## src/rtl/ahb_gpio_pinmux.sv

```systemverilog
// ---------------------------------------------------------------------------
// ahb_gpio_pinmux
// AHB-Lite slave GPIO controller with per-pin alternate-function muxing,
// input synchronisers and per-pin edge/level interrupts.
//
// Ports:
//   HCLK, HRESET            clock, asynchronous active-high reset
//   HSEL..HREADY            AHB-Lite slave inputs (zero wait state slave)
//   HREADYOUT, HRDATA, HRESP AHB-Lite slave outputs
//   PAD_IN                  raw (asynchronous) pad inputs
//   PAD_OUT, PAD_EN         pad output value / output enable after the mux
//   ALT_OUT, ALT_EN         alternate-function drivers, index pin*NUM_ALT+(f-1)
//   PIN_SYNC                synchronised pad inputs
//   PIN_IRQ, IRQ            registered per-pin interrupts and their OR
//
// Register map (byte offsets): 0x000 DATA, 0x004 DOUT, 0x008 OEN,
// 0x010 DOUTSET, 0x014 DOUTCLR, 0x020 INTEN, 0x024 INTTYPE, 0x028 INTPOL,
// 0x02C INTSTAT, 0x040+4k ALTSEL_k (4-bit select per pin, 8 pins per word).
// ---------------------------------------------------------------------------
module ahb_gpio_pinmux #(
   parameter int NUM_PINS    = 16,
   parameter int NUM_ALT     = 2,
   parameter int SYNC_STAGES = 2
) (
   input  logic                        HCLK,
   input  logic                        HRESET,
   input  logic                        HSEL,
   input  logic [11:0]                 HADDR,
   input  logic [1:0]                  HTRANS,
   input  logic [2:0]                  HSIZE,
   input  logic                        HWRITE,
   input  logic [31:0]                 HWDATA,
   input  logic                        HREADY,
   output logic                        HREADYOUT,
   output logic [31:0]                 HRDATA,
   output logic                        HRESP,
   input  logic [NUM_PINS-1:0]         PAD_IN,
   output logic [NUM_PINS-1:0]         PAD_OUT,
   output logic [NUM_PINS-1:0]         PAD_EN,
   input  logic [NUM_PINS*NUM_ALT-1:0] ALT_OUT,
   input  logic [NUM_PINS*NUM_ALT-1:0] ALT_EN,
   output logic [NUM_PINS-1:0]         PIN_SYNC,
   output logic [NUM_PINS-1:0]         PIN_IRQ,
   output logic                        IRQ
);

   // Word indices (byte offset / 4)
   localparam logic [9:0] W_DATA    = 10'h000;
   localparam logic [9:0] W_DOUT    = 10'h001;
   localparam logic [9:0] W_OEN     = 10'h002;
   localparam logic [9:0] W_DOUTSET = 10'h004;
   localparam logic [9:0] W_DOUTCLR = 10'h005;
   localparam logic [9:0] W_INTEN   = 10'h008;
   localparam logic [9:0] W_INTTYPE = 10'h009;
   localparam logic [9:0] W_INTPOL  = 10'h00A;
   localparam logic [9:0] W_INTSTAT = 10'h00B;

   // ---------------- bus address phase ----------------
   logic        accept;
   logic        wr_q, rd_q, size_ok_q;
   logic [11:0] addr_q;
   logic [9:0]  sel_word;
   logic        wr_ok;
   logic        unused_ok;

   assign accept    = HSEL & HREADY & HTRANS[1];
   assign unused_ok = &{1'b0, HTRANS[0]};

   always_ff @(posedge HCLK or posedge HRESET) begin
      if (HRESET) begin
         wr_q      <= 1'b0;
         rd_q      <= 1'b0;
         size_ok_q <= 1'b0;
         addr_q    <= '0;
      end else if (HREADY) begin
         wr_q      <= accept & HWRITE;
         rd_q      <= accept & ~HWRITE;
         size_ok_q <= (HSIZE == 3'b010);
         addr_q    <= HADDR;
      end
   end

   // Unaligned addresses map to an unused word so they decode as unmapped.
   assign sel_word = (addr_q[1:0] == 2'b00) ? addr_q[11:2] : 10'h3FF;
   assign wr_ok    = wr_q & size_ok_q;

   // ---------------- input synchroniser (shift chain) ----------------
   logic [SYNC_STAGES*NUM_PINS-1:0] sync_q;
   logic [NUM_PINS-1:0]             pin_sync;

   always_ff @(posedge HCLK or posedge HRESET) begin
      if (HRESET) sync_q <= '0;
      else        sync_q <= {sync_q[(SYNC_STAGES-1)*NUM_PINS-1:0], PAD_IN};
   end

   assign pin_sync = sync_q[SYNC_STAGES*NUM_PINS-1 -: NUM_PINS];
   assign PIN_SYNC = pin_sync;

   // ---------------- GPIO / interrupt registers ----------------
   logic [NUM_PINS-1:0] dout_q, dout_d, oen_q, oen_d;
   logic [NUM_PINS-1:0] inten_q, inten_d, inttype_q, inttype_d, intpol_q, intpol_d;
   logic [NUM_PINS-1:0] edge_q, edge_d, prev_q, pin_irq_q, status;
   logic [NUM_PINS-1:0] wdat, w1c, rise, fall, edge_set;
   logic [4*NUM_PINS-1:0] altsel_q, altsel_d;

   assign wdat = HWDATA[NUM_PINS-1:0];

   always_comb begin
      dout_d    = dout_q;
      oen_d     = oen_q;
      inten_d   = inten_q;
      inttype_d = inttype_q;
      intpol_d  = intpol_q;
      if (wr_ok) begin
         case (sel_word)
            W_DOUT:    dout_d    = wdat;
            W_OEN:     oen_d     = wdat;
            W_DOUTSET: dout_d    = dout_q | wdat;
            W_DOUTCLR: dout_d    = dout_q & ~wdat;
            W_INTEN:   inten_d   = wdat;
            W_INTTYPE: inttype_d = wdat;
            W_INTPOL:  intpol_d  = wdat;
            default:   ;
         endcase
      end
   end

   assign rise     = pin_sync & ~prev_q;
   assign fall     = ~pin_sync & prev_q;
   assign w1c      = (wr_ok && sel_word == W_INTSTAT) ? wdat : '0;
   assign edge_set = inten_q & inttype_q & ((intpol_q & rise) | (~intpol_q & fall));
   // Set is OR-ed in after the clear so a coincident edge wins; the final mask
   // drops latched edges on disabled pins and on pins switched to level mode.
   assign edge_d   = ((edge_q & ~w1c) | edge_set) & inten_q & inttype_q;
   assign status   = inten_q & ((inttype_q & edge_q) |
                                (~inttype_q & ~(pin_sync ^ intpol_q)));

   always_ff @(posedge HCLK or posedge HRESET) begin
      if (HRESET) begin
         dout_q    <= '0;
         oen_q     <= '0;
         inten_q   <= '0;
         inttype_q <= '0;
         intpol_q  <= '0;
         edge_q    <= '0;
         prev_q    <= '0;
         pin_irq_q <= '0;
         altsel_q  <= '0;
      end else begin
         dout_q    <= dout_d;
         oen_q     <= oen_d;
         inten_q   <= inten_d;
         inttype_q <= inttype_d;
         intpol_q  <= intpol_d;
         edge_q    <= edge_d;
         prev_q    <= pin_sync;
         pin_irq_q <= status;
         altsel_q  <= altsel_d;
      end
   end

   assign PIN_IRQ = pin_irq_q;
   assign IRQ     = |pin_irq_q;

   // ---------------- ALTSEL registers and pad mux ----------------
   logic [NUM_PINS*NUM_ALT-1:0] alt_hit;
   logic [127:0]                asel_all;   // select fields of all 32 possible pins
   logic [31:0]                 asel_rd;

   for (genvar gi = 0; gi < NUM_PINS; gi++) begin : g_pin
      logic alt_sel;

      assign altsel_d[4*gi +: 4] = (wr_ok && sel_word == 10'(16 + gi / 8)) ?
                                   HWDATA[4*(gi % 8) +: 4] : altsel_q[4*gi +: 4];

      for (genvar fi = 0; fi < NUM_ALT; fi++) begin : g_fn
         assign alt_hit[gi*NUM_ALT + fi] = (altsel_q[4*gi +: 4] == 4'(fi + 1));
      end

      // No hit means select 0 or out of range: the pin stays GPIO.
      assign alt_sel     = |alt_hit[gi*NUM_ALT +: NUM_ALT];
      assign PAD_OUT[gi] = alt_sel ? |(alt_hit[gi*NUM_ALT +: NUM_ALT] & ALT_OUT[gi*NUM_ALT +: NUM_ALT])
                                   : dout_q[gi];
      assign PAD_EN[gi]  = alt_sel ? |(alt_hit[gi*NUM_ALT +: NUM_ALT] & ALT_EN[gi*NUM_ALT +: NUM_ALT])
                                   : oen_q[gi];
   end

   for (genvar gi = 0; gi < 32; gi++) begin : g_asel_rd
      if (gi < NUM_PINS) begin : g_real
         assign asel_all[4*gi +: 4] = altsel_q[4*gi +: 4];
      end else begin : g_absent
         assign asel_all[4*gi +: 4] = 4'h0;
      end
   end

   assign asel_rd = asel_all[{sel_word[1:0], 5'b00000} +: 32];

   // ---------------- read data ----------------
   logic [31:0] rdata;

   always_comb begin
      rdata = '0;
      case (sel_word)
         W_DATA:    rdata = 32'(pin_sync);
         W_DOUT:    rdata = 32'(dout_q);
         W_OEN:     rdata = 32'(oen_q);
         W_INTEN:   rdata = 32'(inten_q);
         W_INTTYPE: rdata = 32'(inttype_q);
         W_INTPOL:  rdata = 32'(intpol_q);
         W_INTSTAT: rdata = 32'(status);
         default:   if (sel_word[9:2] == 8'h04) rdata = asel_rd;
      endcase
   end

   assign HRDATA    = rd_q ? rdata : 32'h0;
   assign HREADYOUT = 1'b1;
   assign HRESP     = 1'b0;

endmodule
```

## config.mk

```make
export PLATFORM = ihp-sg13g2
export DESIGN_NAME = ahb_gpio_pinmux
export DESIGN_NICKNAME = d
export VERILOG_FILES = /design/src/rtl/ahb_gpio_pinmux.sv
export SDC_FILE = /design/constraint.sdc
export NUM_CORES = 1
export LEC_CHECK = 0
export BUFFER_PORTS_ARGS = -buffer_cell sg13g2_buf_4
export CELL_PAD_IN_SITES_DETAIL_PLACEMENT = 1
export CELL_PAD_IN_SITES_GLOBAL_PLACEMENT = 1
export CORE_MARGIN = 20
export CORE_UTILIZATION = 42
export DETAILED_ROUTE_END_ITERATION = 10
export PLACE_DENSITY = 0.85
export SYNTH_ARGS = -nofsm -noshare
export SYNTH_HDL_FRONTEND = slang
export SYNTH_SLANG_ARGS = --single-unit
```

## constraint.sdc

```tcl
create_clock -name HCLK -period 4.65 [get_ports HCLK]
set_input_delay 0.6975 -clock HCLK [delete_from_list [all_inputs] [get_ports HCLK]]
set_output_delay 0.6975 -clock HCLK [all_outputs]
set_load 0.005 [all_outputs]
```

## ihp-sg13g2_excerpts/config.mk

```make
# Some lines of ihp-sg13g2/config.mk
# The design's config.mk overrides what is set with ?=.
export DONT_USE_CELLS += \
sg13g2_lgcp_1 \
sg13g2_sighold \
sg13g2_slgcp_1 \
sg13g2_dfrbp_2
export MIN_ROUTING_LAYER    ?= Metal2
export MAX_ROUTING_LAYER    ?= Metal5
```

## ihp-sg13g2_excerpts/tech.lef

```lef
# Some lines of ihp-sg13g2/lef/sg13g2_tech.lef
LAYER Metal2
  TYPE ROUTING ;
  DIRECTION VERTICAL ;
  PITCH 0.48 ;
  WIDTH 0.20 ;
END Metal2
LAYER Metal3
  TYPE ROUTING ;
  DIRECTION HORIZONTAL ;
  PITCH 0.42 ;
  WIDTH 0.20 ;
END Metal3
LAYER Metal4
  TYPE ROUTING ;
  DIRECTION VERTICAL ;
  PITCH 0.48 ;
  WIDTH 0.20 ;
END Metal4
LAYER Metal5
  TYPE ROUTING ;
  DIRECTION HORIZONTAL ;
  PITCH 0.42 ;
  WIDTH 0.20 ;
END Metal5
# Some lines of ihp-sg13g2/lef/sg13g2_stdcell.lef
SITE CoreSite
  CLASS CORE ;
  SIZE 0.48 BY 3.78 ;
END CoreSite
```

## ihp-sg13g2_excerpts/setRC.tcl

```tcl
# Some lines of ihp-sg13g2/setRC.tcl
# Resistance in kohm and capacitance in pF, per um of wire. Final timing uses extracted values instead.
set_layer_rc -layer Metal2 -resistance 2.53519E-03 -capacitance 1.69121E-04
set_layer_rc -layer Metal3 -resistance 1.54329E-03 -capacitance 1.82832E-04
set_layer_rc -layer Metal4 -resistance 6.31424E-04 -capacitance 1.66454E-04
set_layer_rc -layer Metal5 -resistance 6.84051E-04 -capacitance 8.57431E-05
set_wire_rc -signal -resistance 2.07259E-03 -capacitance 1.73072E-04
set_wire_rc -clock -resistance 2.48603E-03 -capacitance 1.44812E-04
```

## ihp-sg13g2_excerpts/cells.lib

```liberty
/* Excerpt of the cell library that the flow read, with its values unchanged. Cells: for some kinds
   of gate, the type with the most instances after synthesis of run 1. Some cells of the worst setup
   path after synthesis of run 1 are included. Delay tables are given for some arcs of that path.
   The other tables are samples, cut to their first index points. Other cells, attributes and tables
   are omitted. */
/* ihp-sg13g2/lib/sg13g2_stdcell_typ_1p20V_25C.lib */
library (sg13g2_stdcell_typ_1p20V_25C) {
  delay_model : table_lookup;
  capacitive_load_unit (1,pf);
  leakage_power_unit : "1pW";
  time_unit : "1ns";
  voltage_unit : "1V";
  nom_temperature : 25;
  nom_voltage : 1.2;
  operating_conditions (sg13g2_stdcell_typ_1p20V_25C) {
    process : 1;
    temperature : 25;
    voltage : 1.2;
  }
  power_lut_template (POWER_7x7ds1) {
    variable_1 : input_transition_time;
    variable_2 : total_output_net_capacitance;
  }
  lu_table_template (TIMING_DELAY_7x7ds1) {
    variable_1 : input_net_transition;
    variable_2 : total_output_net_capacitance;
  }
  power_lut_template (passive_POWER_7x1ds1) {
    variable_1 : input_transition_time;
  }
  cell (sg13g2_buf_16) {
    area : 45.36;
    pin (X) {
      direction : "output";
      function : "A";
      max_capacitance : 4.8;
      timing () {
        related_pin : "A";
        timing_sense : positive_unate;
        timing_type : combinational;
        cell_fall (TIMING_DELAY_7x7ds1) {
          index_1 ("0.0186, 0.0966, 0.174, 0.3294, 0.6408, 1.263, 2.5074");
          index_2 ("0.001, 0.3744, 0.624, 1.0368, 1.728, 2.88, 4.8");
          values ( \
            "0.0631229, 0.12956, 0.165312, 0.223308, 0.320019, 0.480939, 0.749005", \
            "0.100157, 0.167888, 0.203552, 0.261638, 0.358405, 0.519348, 0.78702", \
            "0.124746, 0.194519, 0.230303, 0.288416, 0.385101, 0.546034, 0.813954", \
            "0.160312, 0.234926, 0.270804, 0.328902, 0.425571, 0.586231, 0.854067", \
            "0.208986, 0.292811, 0.329244, 0.386726, 0.482565, 0.643289, 0.910704", \
            "0.26891, 0.367907, 0.406347, 0.464199, 0.560185, 0.719694, 0.985989", \
            "0.346639, 0.465055, 0.50836, 0.569306, 0.66554, 0.826143, 1.0922" \
          );
        }
      }
    }
    pin (A) {
      direction : "input";
      capacitance : 0.0170499;
    }
  }
  cell (sg13g2_dfrbpq_1) {
    area : 48.9888;
    cell_leakage_power : 510.516;
    pin (Q) {
      direction : "output";
      function : "IQ";
      max_capacitance : 0.3;
    }
    pin (CLK) {
      direction : "input";
      capacitance : 0.00276968;
      internal_power () {
        rise_power (passive_POWER_7x1ds1) {
          index_1 ("0.0186, 0.0966, 0.174");
          values ( \
            "0.0110468, 0.0106605, 0.0106869" \
          );
        }
      }
    }
    pin (D) {
      direction : "input";
      capacitance : 0.00141962;
    }
    pin (RESET_B) {
      direction : "input";
      capacitance : 0.00508666;
    }
    ff (IQ,IQN) {
      clear : "RESET_B'";
      clocked_on : "CLK";
      next_state : "D";
    }
  }
  cell (sg13g2_mux2_1) {
    area : 18.144;
    cell_leakage_power : 246.339;
    pin (X) {
      direction : "output";
      function : "(!S*A0)+(S*A1)";
      max_capacitance : 0.3;
      internal_power () {
        related_pin : "S";
        rise_power (POWER_7x7ds1) {
          index_1 ("0.0186, 0.0966");
          index_2 ("0.001, 0.0234");
          values ( \
            "0.00907677, 0.00945737", \
            "0.00898543, 0.00934673" \
          );
        }
      }
    }
    pin (A0) {
      direction : "input";
      capacitance : 0.00278055;
    }
    pin (A1) {
      direction : "input";
      capacitance : 0.00288461;
    }
    pin (S) {
      direction : "input";
      capacitance : 0.00505031;
    }
  }
  cell (sg13g2_nor2_2) {
    area : 10.8864;
    pin (Y) {
      direction : "output";
      function : "!(A+B)";
      max_capacitance : 0.3;
      timing () {
        related_pin : "A";
        timing_sense : negative_unate;
        timing_type : combinational;
        cell_rise (TIMING_DELAY_7x7ds1) {
          index_1 ("0.0186, 0.0966, 0.174, 0.3294, 0.6408, 1.263, 2.5074");
          index_2 ("0.001, 0.0234, 0.039, 0.0648, 0.108, 0.18, 0.3");
          values ( \
            "0.0393946, 0.106203, 0.15156, 0.226241, 0.351065, 0.55913, 0.905332", \
            "0.0627281, 0.136898, 0.183051, 0.258155, 0.383367, 0.591488, 0.938075", \
            "0.0745904, 0.16073, 0.209575, 0.286174, 0.411712, 0.620061, 0.966714", \
            "0.0886413, 0.198483, 0.254663, 0.338018, 0.468399, 0.678387, 1.02547", \
            "0.103554, 0.253653, 0.325128, 0.424193, 0.570256, 0.792368, 1.14477", \
            "0.12346, 0.326083, 0.422011, 0.551189, 0.728166, 0.984079, 1.36435", \
            "0.151259, 0.4223, 0.551574, 0.725507, 0.961217, 1.27751, 1.72753" \
          );
        }
      }
    }
    pin (A) {
      direction : "input";
      capacitance : 0.00580332;
    }
    pin (B) {
      direction : "input";
      capacitance : 0.00560432;
    }
  }
  cell (sg13g2_o21ai_1) {
    area : 9.072;
    cell_leakage_power : 126.64;
    pin (Y) {
      direction : "output";
      function : "!((A1+A2)*B1)";
      max_capacitance : 0.3;
    }
    pin (A1) {
      direction : "input";
      capacitance : 0.00337155;
    }
    pin (A2) {
      direction : "input";
      capacitance : 0.0033406;
    }
    pin (B1) {
      direction : "input";
      capacitance : 0.00320963;
    }
  }
}
```

# Word level (Yosys, flattened, before mapping)
# Cells that the tools add are included.
# word_totals
reg_bits	239
latch_bits	0
mem_bits_rw	0
rom_bits	0
in_bits	134
out_inout_bits	99
word_cells	221
mem_count	0
# classes
n_addsub	0
n_mul	0
div	0
magnitude_cmp	0
n_eq_ne	44
shifts	1
muxes	38
bitwise	63
n_reduce_logical	60
# ops
operator	n
case mux 32 bit (7 select lines)	1
bitwise AND 16 bit	13
variable part select 128 x 8 -> 32 bit	1
inverter 16 bit	7
OR reduction 2 bit	48
bitwise AND 2 bit	32
== test 4 x 1 -> 1 bit, second input constant	16
== test 4 x 2 -> 1 bit, second input constant	16
two-way mux 32 bit	2
OR 16 bit	4
case mux 16 bit (3 select lines)	1
== test 10 x 4 -> 1 bit, second input constant	4
two-way mux 1 bit	32
== test 10 x 3 -> 1 bit, second input constant	2
== test 10 x 5 -> 1 bit, second input constant	2
two-way mux 16 bit	1
OR reduction 16 bit	1
XOR 16 bit	1
== test 10 x 1 -> 1 bit, second input constant	1
== test 10 x 2 -> 1 bit, second input constant	1
zero test 10 bit	1
two-way mux 10 bit	1
AND reduction 2 bit	5
== test 8 x 3 -> 1 bit, second input constant	1
6 further kinds	12

# Logic depth before layout (Yosys ltp)
# Gate-level depths: netlist of run 1.
# depth
depth_word	10
mapped_depth	10

# Worst setup path after synthesis of run 1
# OpenSTA, ideal clock, no wires.
# synth_timing
path_kind	flip-flop to output port
startpoint	register addr_q[4]
endpoint	output port HRDATA[18]
arrival_ps	1170
required_time_ps	3953
path_slack_ps	2782
path_stages_with_launch	8
cell_sequence	dfrbpq_1 > buf_16 > nor4_2 > nand3_1 > nor2_2 > nand2_2 > buf_8 > nor2_2
# synth_via
elab_chain_cells	5
elab_cells_between_ends	12
classes_between	7 x eq/ne; 4 x mux; 1 x reduce/logical
# synth_lines
item	line_no	rtl
start: declaration	61	logic [11:0] addr_q;
start signal: assignment	74	addr_q <= '0;
start signal: assignment	79	addr_q <= HADDR;
two-way mux 10 bit *	84	assign sel_word = (addr_q[1:0] == 2'b00) ? addr_q[11:2] : 10'h3FF;
== test 8 x 3 -> 1 bit	211	default: if (sel_word[9:2] == 8'h04) rdata = asel_rd;
two-way mux 32 bit	211	
case mux 32 bit (7 select lines) *	203	case (sel_word)
two-way mux 32 bit *	215	assign HRDATA = rd_q ? rdata : 32'h0;
end: declaration	35	output logic [31:0] HRDATA,
# Mark *: on every way between the ends. The rest lies on a longest branch, timed or not.

# Worst setup path after layout of run 1
# layout_timing
startpoint	register addr_q[0]
endpoint	output port HRDATA[16]
# layout_via
elab_chain_cells	6
elab_cells_between_ends	14
classes_between	7 x eq/ne; 1 x shift; 4 x mux; 2 x reduce/logical
# layout_lines
item	line_no
zero test 2 bit *	84
two-way mux 10 bit *	84
variable part select 128 x 8 -> 32 bit or == test 8 x 3 -> 1 bit (tied branches)	196, 211
two-way mux 32 bit	211
case mux 32 bit (7 select lines) *	203
two-way mux 32 bit *	215
# Marked as above.

# Cells and area after synthesis of run 1, for the excerpt's cell types
# synth_cells_by_type
cell_type	n	total_area_um2
dfrbpq_1	239	11708.3
mux2_1	154	2794.2
o21ai_1	104	943.5
nor2_2	11	119.8
buf_16	2	90.7
types not in the excerpt (31)	751	7174.4
total	1261	22830.9

# Slew, load and delay along the worst setup path after synthesis of run 1
# OpenSTA, ideal clock, no wires.
# synth_launch
path_kind	flip-flop to output port
launch_clk_at_ns	0.0000
# synth_arcs
cell_type	arc	edge_in_out	in_slew_ns	load_cap_pF	arc_delay_ns
dfrbpq_1	CLK->Q	rise->fall	0.0000	0.0168	0.1839
buf_16	A->X	fall->fall	0.0597	0.0386	0.0894
nor4_2	A->Y	fall->rise	0.0245	0.0237	0.2496
nand3_1	C->Y	rise->fall	0.2563	0.0112	0.1862
nor2_2	B->Y	fall->rise	0.1338	0.0243	0.1497
nand2_2	B->Y	rise->fall	0.1315	0.0268	0.1316
buf_8	A->X	fall->fall	0.0995	0.0585	0.1218
nor2_2	A->Y	fall->rise	0.0395	0.0050	0.0579
# synth_path_end
arrival_ns	1.1701
required_time_ns	3.9525
path_slack_ns	2.7824

==> results of run 1 <==
-- final timing paths --
kind	startpoint	endpoint	slack, ns
worst min register to register	sync_q[3]$_DFF_PP0_	sync_q[19]$_DFF_PP0_	0.19
worst min-delay path	sync_q[3]$_DFF_PP0_	sync_q[19]$_DFF_PP0_	0.19
min in group asynchronous	HRESET	altsel_q[53]$_DFFE_PP0P_	0.69
worst max-delay path	addr_q[0]$_DFFE_PP0P_	HRDATA[16]	1.36
worst max register to register	addr_q[3]$_DFFE_PP0P_	oen_q[14]$_DFFE_PP0P_	2.11
max in group asynchronous	HRESET	sync_q[0]$_DFF_PP0_	2.91
-- routing by layer --
metal,GRT usage,wire [microns],vias to the layer above
Metal5,0,108,-
Metal1,-,-,5190
Metal2,0.2824,33450,5363
Metal4,0.002725,3475,19
Metal3,0.1674,26990,452
-- kinds of logic after synthesis --
logic type,Yosys count,share of synthesized area
xor+xnor,17,0.01081
simple gates,385,0.1598
compound gates,300,0.1323
mux,154,0.1224
flops,239,0.5128
buf+inv,164,0.06127
other cells,2,0.0006358
-- cell type report --
cell class | instances | area (sq um)
multi-input cells | 856 | 9712
clock inverters | 1 | 5.443
flip-flops and latches | 239 | 11710
repair buffers | 330 | 4057
tie cells | 2 | 14.52
inverters | 49 | 268.5
fillers | 3334 | 25370
clock buffers | 41 | 1664
-- stage by stage --
stage / hold slack (ns) / utilization / std cells
global route: 0.1932 / 0.5195 / 1518
detailed placement: 0.1848 / 0.4879 / 1476
global placement: 0.1839 / 0.4879 / 1476
floorplan: 0.1836 / - / 1261
finish: 0.1895 / 0.5195 / 1518
CTS: 0.1899 / 0.5195 / 1518
-- state kept, by name, indices dropped and copies added (netlist names) --
register   count
PIN_IRQ       16
addr_q        12
altsel_q      64
dout_q        16
edge_q        16
inten_q       16
intpol_q      16
inttype_q     16
oen_q         16
prev_q        16
rd_q           1
size_ok_q      1
sync_q        32
wr_q           1
-- critical path, stage by stage (launching register included) --
cell and delay (ns):
dfrbpq_1 0.25, nor3_2 0.36, buf_1 0.29, nand3_1 0.25
nor2_2 0.32, nand2_2 0.20, buf_1 0.20, buf_1 0.21
nor2_1 0.10, buf_4 0.11
-- cell usage after synthesis (all sizes together), types with 14 or more instances --
master / instances / share of area
a21oi: 79 / 0.031
a221oi: 21 / 0.013
a22oi: 89 / 0.042
and2: 31 / 0.012
and3: 27 / 0.015
buf: 115 / 0.050
dfrbpq: 239 / 0.51
inv: 49 / 0.012
mux2: 154 / 0.12
nand2: 66 / 0.021
nand3: 17 / 0.0068
nand3b: 14 / 0.0078
nor2: 60 / 0.021
nor2b: 77 / 0.031
nor3: 42 / 0.018
nor4: 19 / 0.011
o21ai: 104 / 0.041
xor2: 16 / 0.010
-- power by group through the flow --
stage / logic, mW / clock network [mW] / registers, mW
2_1_floorplan: 0.172 / 0 / 2.86
3_3_place_gp: 0.288 / 0 / 2.87
3_5_place_dp: 0.297 / 0 / 2.87
4_1_cts: 0.299 / 1.75 / 2.85
5_1_grt: 0.323 / 1.83 / 2.85
6_report: 0.302 / 1.76 / 2.85
==> flow_summary_export.csv, run 1 <==
group,metric,value,unit
outcome,outcome,"finished clean",
sta,skew,0.008944,ns
clock_network,clk_pin_slew_worst_paths,0.03,ns
worst_hold_path,holdPathStages,0,
clock_network,root_buffer,"buf_8",
clock_network,cts.sinks,239,
synth,synth_seq_cells,239,
clock_network,clock_latency,0.30,ns
grt,grt_pass1_vias,11106,
clock_network,ctsHoldBuffers,0,
grt,grt-ovfl-total,0,
placed_design,dp_slack,1.710,ns
route,ant_nets,0,
pwr,p_seq_frac,0.580,
synth,postSynthNetCount,1395,
sta,tightest_slew,0.9837,ns
pwr,switching_share,0.1675,
grt,grt_usage,0.1101,
grt,grt_pass1_wl,91760,microns
critical_path,cp.arrival,2.59,ns
pwr,vdd_ir_drop_max,4.682,mV
critical_path,start_kind,"flop",
sta,maxSlewViolCount,0,
die,die-area,0.07462,sq mm
die,start_util,0.4325,
placed_design,place.gp.congestion,0.5478,
route,wl_per_cell,42.18,microns
job,maxCapViolations,0,
layout,final_common_cell,"dfrbpq_1",
synth,ys_seq_area_frac,0.5128,
sta,drv_fanout,0,
sta,slew_headroom,0.6077,
synth,synthCells,1261,
pwr,p_comb_frac,0.061,
die,die_y,273.2,microns
route,drt-total-wl,64030,microns
clock_network,cts_made_buffers,39,
grt,antenna_found_initial,0,
clock_network,cts_tree,"done",
pwr,total_leakage_power,1643,nW
pwr,switchingPower,0.8224,mW
worst_hold_path,hp-class,"reg2reg",
sta,setup_viol_count_final,0,
layout,final_cell_mix,"dfrbpq_1 (239), buf_4 (229), mux2_1 (154), o21ai_1 (104), buf_1 (101)",
route,first_iter_violations,773,
synth,yosysWarningCount,1,
critical_path,crit_fanout,8,
sta,timing.fmax,304.0,MHz
layout,nets,1651,
pwr,p_int,4.086,mW
route,via_per_inst,7.262,
critical_path,crit_type,"reg2out",
layout,fin_area,0.02743,sq mm
sta,hold_violations,0,
synth,synth.avg_cell_area,18.11,sq um
pwr,fin_total_pwr,4.910,mW
layout,drive_gt1_frac,0.1924,
placed_design,port_buffers,229,
sta,fin_crit,3.289,ns
die,tap_cells,0,
die,die_x,273.2,microns
critical_path,cp_data_required_time,3.95,ns
placed_design,placed_cell_area,0.02576,sq mm
sta,fin_crit_sh,0.7074,
layout,n_antenna_cell,0,
synth,synthDistinctLibCells,36,
route,drc,0,
die,core_area,0.05280,sq mm
clock_network,ctsHtreeMaxLevel,3,
placed_design,dpl.hpwl,50360,microns
synth,synth_area,0.02283,sq mm
route,vias,11024,
die,io_pins,233,
synth,ys.flop_type,"dfrbpq_1",
route,first_pass_iters,6,
clock_network,clockBufferDepth,3,
clock_network,ctsResizeCount,0,
die,num_rows,60,
sta,setup_ws,1.361,ns
sta,rsz0062_at_grt,"false",
clock_network,cts_setup_buffers,0,
layout,area_growth_syn_to_layout,20.13,%
sta,tns,0,ns
critical_path,reg2reg_depth,6,
pwr,p_per_area,179.0,mW/mm^2
grt,grt_start_max_net_pins,9,
critical_path,end_kind,"primary output",
pwr,power_frac_clock,0.358,
(Power assumes the default switching activity.)
==> inputs of run 2 (changes only) <==
- ABC_AREA: unset -> 1
- CORE_UTILIZATION: 42 -> 44
- PLACE_DENSITY: 0.85 -> 0.88
- clock period: 4.65 -> 3.4 ns (I/O delays scaled with it)
==> run 2 against run 1 <==
Sequential cell count unchanged. Die area decreased by 5.4%. Largest cell class unchanged. Power increased by 27%.
==> flow_summary_export.csv, run 2 <==
group,metric,value,unit
clock_network,cts.sinks,239,
die,die-area,0.07056,sq mm
die,die_y,265.6,microns
critical_path,path_delay_family,"simple AND/OR/NAND/NOR gates",
critical_path,cpMaxStageDelayCell,"nor2_1",
pwr,switchingPower,1.003,mW
grt,grt-ovfl-total,0,
pwr,vdd_ir_drop_max,8.863,mV
layout,final_common_cell,"nand2_1",
route,first_pass_iters,5,
pwr,p_per_area,227.3,mW/mm^2
synth,synth_area,0.02240,sq mm
die,die_x,265.6,microns
clock_network,root_buffer,"buf_8",
die,io_pins,233,
synth,synth_commonest_cells,"nand2_1 (465), dfrbpq_1 (239), o21ai_1 (193), inv_1 (124), nand3_1 (110)",
sta,tns,0,ns
clock_network,clk_pin_slew_worst_paths,0.03,ns
sta,maxSlewViolCount,0,
route,route.metal4.wl,2506,microns
pwr,p_seq_frac,0.571,
route,drt-metal2-wl,30740,microns
synth,synth_seq_cells,239,
die,num_rows,58,
pwr,power_frac_clock,0.385,
sta,setup_viol_count_final,0,
synth,synth_most_common_cell,"nand2_1",
layout,largest_reg_flops,64,
critical_path,start_kind,"flop",
clock_network,ctsHtreeMaxLevel,3,
placed_design,dpl.hpwl,48640,microns
route,drt-total-wl,60710,microns
pwr,p_int,5.213,mW
die,core_area,0.04936,sq mm
grt,grt_pass1_vias,11884,
clock_network,clock_latency,0.29,ns
synth,synthDistinctLibCells,27,
synth,synth_top_area_share,0.5227,
sta,fin_crit,2.735,ns
clock_network,cts_made_buffers,39,
synth,ys_seq_area_frac,0.5227,
grt,grt_usage,0.1123,
sta,slew_headroom,0.7812,
placed_design,place.gp.congestion,0.6019,
sta,setup_ws,0.6651,ns
clock_network,cts_setup_buffers,0,
layout,n_antenna_cell,0,
sta,drv_fanout,0,
sta,fin_crit_sh,0.8044,
placed_design,port_buffers,229,
synth,synthCells,1525,
pwr,total_leakage_power,1385,nW
critical_path,crit_type,"reg2out",
clock_network,ctsResizeCount,0,
grt,grt_pass1_wl,90770,microns
layout,regMostFlops,"altsel_q",
critical_path,cp.arrival,2.22,ns
placed_design,dp_slack,1.030,ns
grt,grt_start_max_net_pins,9,
sta,tightest_slew,0.5485,ns
critical_path,cp_cell_sequence,"nor2_2 -> buf_1 -> nand2_1 -> nor2_1 -> nand2_2 -> nor2_1 -> buf_1 -> nand2_1 -> nand2_1 -> nor2_1 -> a21oi_1 -> buf_4",
layout,largestRegisters,"altsel_q x64, sync_q x32",
die,start_util,0.4539,
job,maxCapViolations,0,
layout,area_growth_syn_to_layout,22.09,%
synth,yosysWarningCount,1,
sta,skew,0.007107,ns
layout,final_cell_mix,"nand2_1 (465), dfrbpq_1 (239), buf_4 (229), o21ai_1 (193), inv_1 (124)",
route,drc,0,
grt,antenna_found_initial,0,
critical_path,crit_fanout,8,
synth,synth.largest_area_cell,"dfrbpq_1",
critical_path,crit_buf_inv,3,
critical_path,critPathMaxStageDelay,0.38,ns
synth,postSynthNetCount,1659,
route,wl_metal3,27360,microns
route,vias,11588,
route,wl_per_cell,33.10,microns
synth,synth.avg_cell_area,14.69,sq um
route,via_per_inst,6.318,
clock_network,ctsHoldBuffers,0,
sta,hold_violations,0,
pwr,p_comb_frac,0.044,
route,ant_nets,0,
route,first_iter_violations,702,
sta,rsz0062_at_grt,"false",
sta,timing.fmax,365.6,MHz
clock_network,cts_tree,"done",
outcome,outcome,"finished clean",
layout,fin_util,0.5541,
synth,synthTopCellsByArea,"dfrbpq_1 (52%), nand2_1 (15%), o21ai_1 (7.8%)",
die,tap_cells,0,
clock_network,clockBufferDepth,3,
layout,nets,1967,
critical_path,end_kind,"primary output",
critical_path,reg2reg_slack,1.14,ns
worst_hold_path,hp-class,"reg2reg",
synth,ys.flop_type,"dfrbpq_1",
critical_path,cp_data_required_time,2.89,ns
pwr,switching_share,0.1614,
layout,drive_gt1_frac,0.1570,
==> run 2: layer usage <==
| layer | share of wire | up-vias | track usage |
|---|---|---|---|
| Metal4 | 0.041 | 8 | 0.004675 |
| Metal3 | 0.45 | 307 | 0.1796 |
| Metal5 | 0.0016 | - | 0 |
| Metal1 | - | 5807 | - |
| Metal2 | 0.51 | 5466 | 0.2747 |
==> run 2: area by class of cell <==
cell class	count	area, sq um
tie cells	2	14.52
flip-flops and latches	239	11710
fillers	3350	22010
inverters	125	687.7
clock buffers	41	1664
repair buffers	350	4206
clock inverters	1	5.443
multi-input cells	1076	9063
==> run 2: logic make-up after synthesis <==
kind of cell           after synthesis  synth area share
AO/OA/AOI/OAI                      243           0.09993
XOR/XNOR                            16           0.01037
buffers and inverters              208           0.07209
flip-flops                         239            0.5227
multiplexers                         4          0.003240
other                                2         0.0006480
AND/OR/NAND/NOR                    813            0.2910
==> run 2: final timing paths <==
check,start,end,depth (start not counted)
setup / recovery,addr_q[0]$_DFFE_PP0P_,HRDATA[4],12
setup reg to reg,addr_q[0]$_DFFE_PP0P_,altsel_q[33]$_DFFE_PP0P_,10
min in group asynchronous,HRESET,dout_q[4]$_DFFE_PP0P_,3
max in group asynchronous,HRESET,sync_q[25]$_DFF_PP0_,6
hold reg to reg,sync_q[14]$_DFF_PP0_,sync_q[30]$_DFF_PP0_,0
hold / removal,sync_q[14]$_DFF_PP0_,sync_q[30]$_DFF_PP0_,0
==> run 2: power by group through the flow <==
stage,clock (mW),combinational [mW],sequential [mW]
3_3_place_gp,0,0.262,3.57
5_1_grt,2.51,0.298,3.55
2_1_floorplan,0,0.119,3.58
6_report,2.39,0.274,3.55
3_5_place_dp,0,0.272,3.57
4_1_cts,2.40,0.274,3.55
==> run 2: stage by stage <==
stage / hold WS (ns) / std cells / instance area, sq um / power [mW]
floorplan: 0.1836 / 1525 / 22400 / 3.703
global route: 0.1903 / 1834 / 27350 / 6.357
CTS: 0.1907 / 1834 / 27350 / 6.222
detailed placement: 0.1848 / 1792 / 25680 / 3.846
global placement: 0.1839 / 1792 / 25680 / 3.834
finish: 0.1912 / 1834 / 27350 / 6.218
==> inputs of run 3 (changes only) <==
- CORE_UTILIZATION: 44 -> 40
- PLACE_DENSITY: 0.88 -> 0.85
- clock period: 3.4 -> 2.2 ns (I/O delays scaled with it)
==> run 3 against run 2 <==
Hold slack worse by 0.065 ns. First-iteration DRC count is 6.0% lower. Combinational power is 61% higher. Die area is 8.5% higher. Sequential share of layout area is 0.84 points lower. Sequential power is 55% higher.
==> flow_summary_export.csv, run 3 (synthesis gave the netlist of run 2 again) <==
group,metric,value,unit
critical_path,reg2reg_to,"intpol_q[13]$_DFFE_PP0P_",
outcome,outcome,"finished clean",
sta,hold_violations,0,
sta,timing.fmax,481.7,MHz
critical_path,crit_type,"reg2out",
layout,regMostFlops,"altsel_q",
pwr,p_per_area,344.6,mW/mm^2
grt,grt_pass1_wl,90920,microns
placed_design,place.gp.congestion,0.5914,
layout,largestRegisters,"altsel_q x64, sync_q x32",
layout,area_growth_syn_to_layout,24.52,%
critical_path,end_kind,"primary output",
layout,multi_input_area,0.009126,sq mm
die,start_util,0.4114,
layout,regArea,0.01171,sq mm
pwr,power_frac_clock,0.383,
critical_path,critPathMaxStageDelay,0.18,ns
sta,setup_viol_count_final,0,
die,die_x,276.6,microns
layout,fill_cells,3747,
pwr,p_comb_frac,0.046,
route,drt-total-wl,60570,microns
route,wl_per_cell,32.24,microns
pwr,switching_share,0.1600,
clock_network,ctsHtreeMaxLevel,3,
layout,nets,2012,
pwr,switchingPower,1.538,mW
grt,grt_pass1_vias,12077,
route,via_per_inst,6.258,
pwr,p_int,8.072,mW
pwr,vdd_ir_drop_max,8.833,mV
sta,slew_headroom,0.7741,
layout,drive_gt1_frac,0.1778,
critical_path,cpMaxStageDelayCell,"dfrbpq_1",
sta,setup_ws,0.1238,ns
critical_path,crit_buf_inv,3,
worst_hold_path,hold_start,"PAD_IN[5]",
placed_design,placed_cells,1825,
route,ant_nets,0,
die,num_rows,61,
sta,fin_crit,2.076,ns
sta,rsz0062_at_grt,"true",
layout,final_common_cell,"nand2_1",
clock_network,clk_pin_slew_worst_paths,0.03,ns
grt,antenna_found_initial,0,
layout,final_cell_mix,"nand2_1 (464), dfrbpq_1 (239), buf_4 (238), o21ai_1 (193), buf_1 (134)",
critical_path,path_delay_family,"simple AND/OR/NAND/NOR gates",
route,first_pass_iters,5,
critical_path,reg2reg_slack,0.46,ns
clock_network,clockBufferDepth,3,
layout,largest_reg_flops,64,
job,maxCapViolations,0,
clock_network,cts_made_buffers,39,
critical_path,r2r-start,"addr_q[1]$_DFFE_PP0P_",
route,drc,0,
sta,skew,0.007783,ns
die,tap_cells,0,
die,io_pins,233,
route,vias,11758,
critical_path,start_kind,"flop",
layout,final_cells,1879,
sta,maxSlewViolCount,0,
clock_network,ctsHoldBuffers,0,
sta,tightest_slew,0.5663,ns
clock_network,cts_tree,"done",
grt,grt_start_max_net_pins,9,
clock_network,cts.sinks,239,
clock_network,clock_latency,0.29,ns
critical_path,crit_fanout,6,
critical_path,reg2reg_depth,11,
critical_path,cp_common_cell,"nand2_1",
grt,grt-ovfl-total,0,
pwr,p_seq_frac,0.571,
grt,grt_usage,0.1026,
die,core_area,0.05445,sq mm
worst_hold_path,holdPathStages,1,
critical_path,cp_data_required_time,1.87,ns
placed_design,dp_slack,0.2124,ns
worst_hold_path,holdPathEnd,"sync_q[5]$_DFF_PP0_",
placed_design,port_buffers,229,
sta,fin_crit_sh,0.9437,
die,die-area,0.07653,sq mm
sta,drv_fanout,0,
layout,n_antenna_cell,0,
critical_path,cp.arrival,1.75,ns
pwr,total_leakage_power,1673,nW
route,first_iter_violations,660,
die,die_y,276.6,microns
critical_path,cp_cell_sequence,"nor2_2 -> nand2_1 -> nor3_2 -> buf_8 -> nand2_2 -> nor2_2 -> buf_1 -> nand2_1 -> nand2_1 -> nor2_1 -> a21oi_1 -> buf_4",
sta,holdWs,0.1258,ns
clock_network,root_buffer,"buf_8",
worst_hold_path,hp-class,"in2reg",
placed_design,dpl.hpwl,48760,microns
[run 3: cell types whose count changed in the layout (fill, tap and decap cells not counted), moves of 3 or more]
cell | previous run | this run
buf_8 | 9 | 12
a21oi_1 | 33 | 25
buf_2 | 2 | 20
buf_1 | 119 | 134
a21oi_2 | 1 | 9
buf_4 | 229 | 238
[run 3: area by class of cell]
type	instances	share of cell area
Clock buffer	41	0.05965
Clock inverter	1	0.0001951
Inverter	125	0.02491
Multi-Input combinational cell	1076	0.3272
Sequential cell	239	0.4198
Tie cell	2	0.0005204
Timing Repair Buffer	395	0.1678
[run 3: stage by stage]
step             util  cell area (sq um)  setup TNS [ns]  power (mW)
2_1_floorplan       -              22410               0       5.703
3_3_place_gp   0.4769              25970               0       5.934
3_5_place_dp   0.4769              25970               0       5.950
4_1_cts        0.5089              27710               0       9.621
5_1_grt        0.5122              27890         -0.4221       9.821
6_report       0.5122              27890               0       9.612
[run 3: what timing repair did]
item                                    4_1_cts  5_1_grt
pin swaps                                     4        4
gates resized for setup                       3       41
setup buffers                                 6        6
endpoints found under the setup margin       22       31
[run 3: worst max path at each step]
stage	startpoint	to	cells after the start
floorplan	HRESET	PIN_IRQ[0]$_DFF_PP0_	1
CTS	addr_q[0]$_DFFE_PP0P_	HRDATA[7]	12
finish	addr_q[1]$_DFFE_PP0P_	HRDATA[15]	12
global route	addr_q[1]$_DFFE_PP0P_	HRDATA[15]	13
detailed placement	addr_q[0]$_DFFE_PP0P_	HRDATA[7]	11
global placement	addr_q[0]$_DFFE_PP0P_	HRDATA[7]	11
[run 3: power by group through the flow]
| stage | sequential, mW | combinational, mW | clock [mW] |
|---|---|---|---|
| floorplan | 5.52 | 0.184 | 0 |
| global placement | 5.52 | 0.412 | 0 |
| detailed placement | 5.52 | 0.426 | 0 |
| CTS | 5.49 | 0.434 | 3.70 |
| global route | 5.49 | 0.482 | 3.85 |
| finish | 5.49 | 0.442 | 3.68 |
[run 3: layer usage]
metal | track usage | part of all wire | wire length (microns)
Metal4 | 0.0006721 | 0.033 | 2000
Metal2 | 0.2518 | 0.51 | 31160
Metal5 | 0 | 0.00050 | 30
Metal3 | 0.1667 | 0.45 | 27380
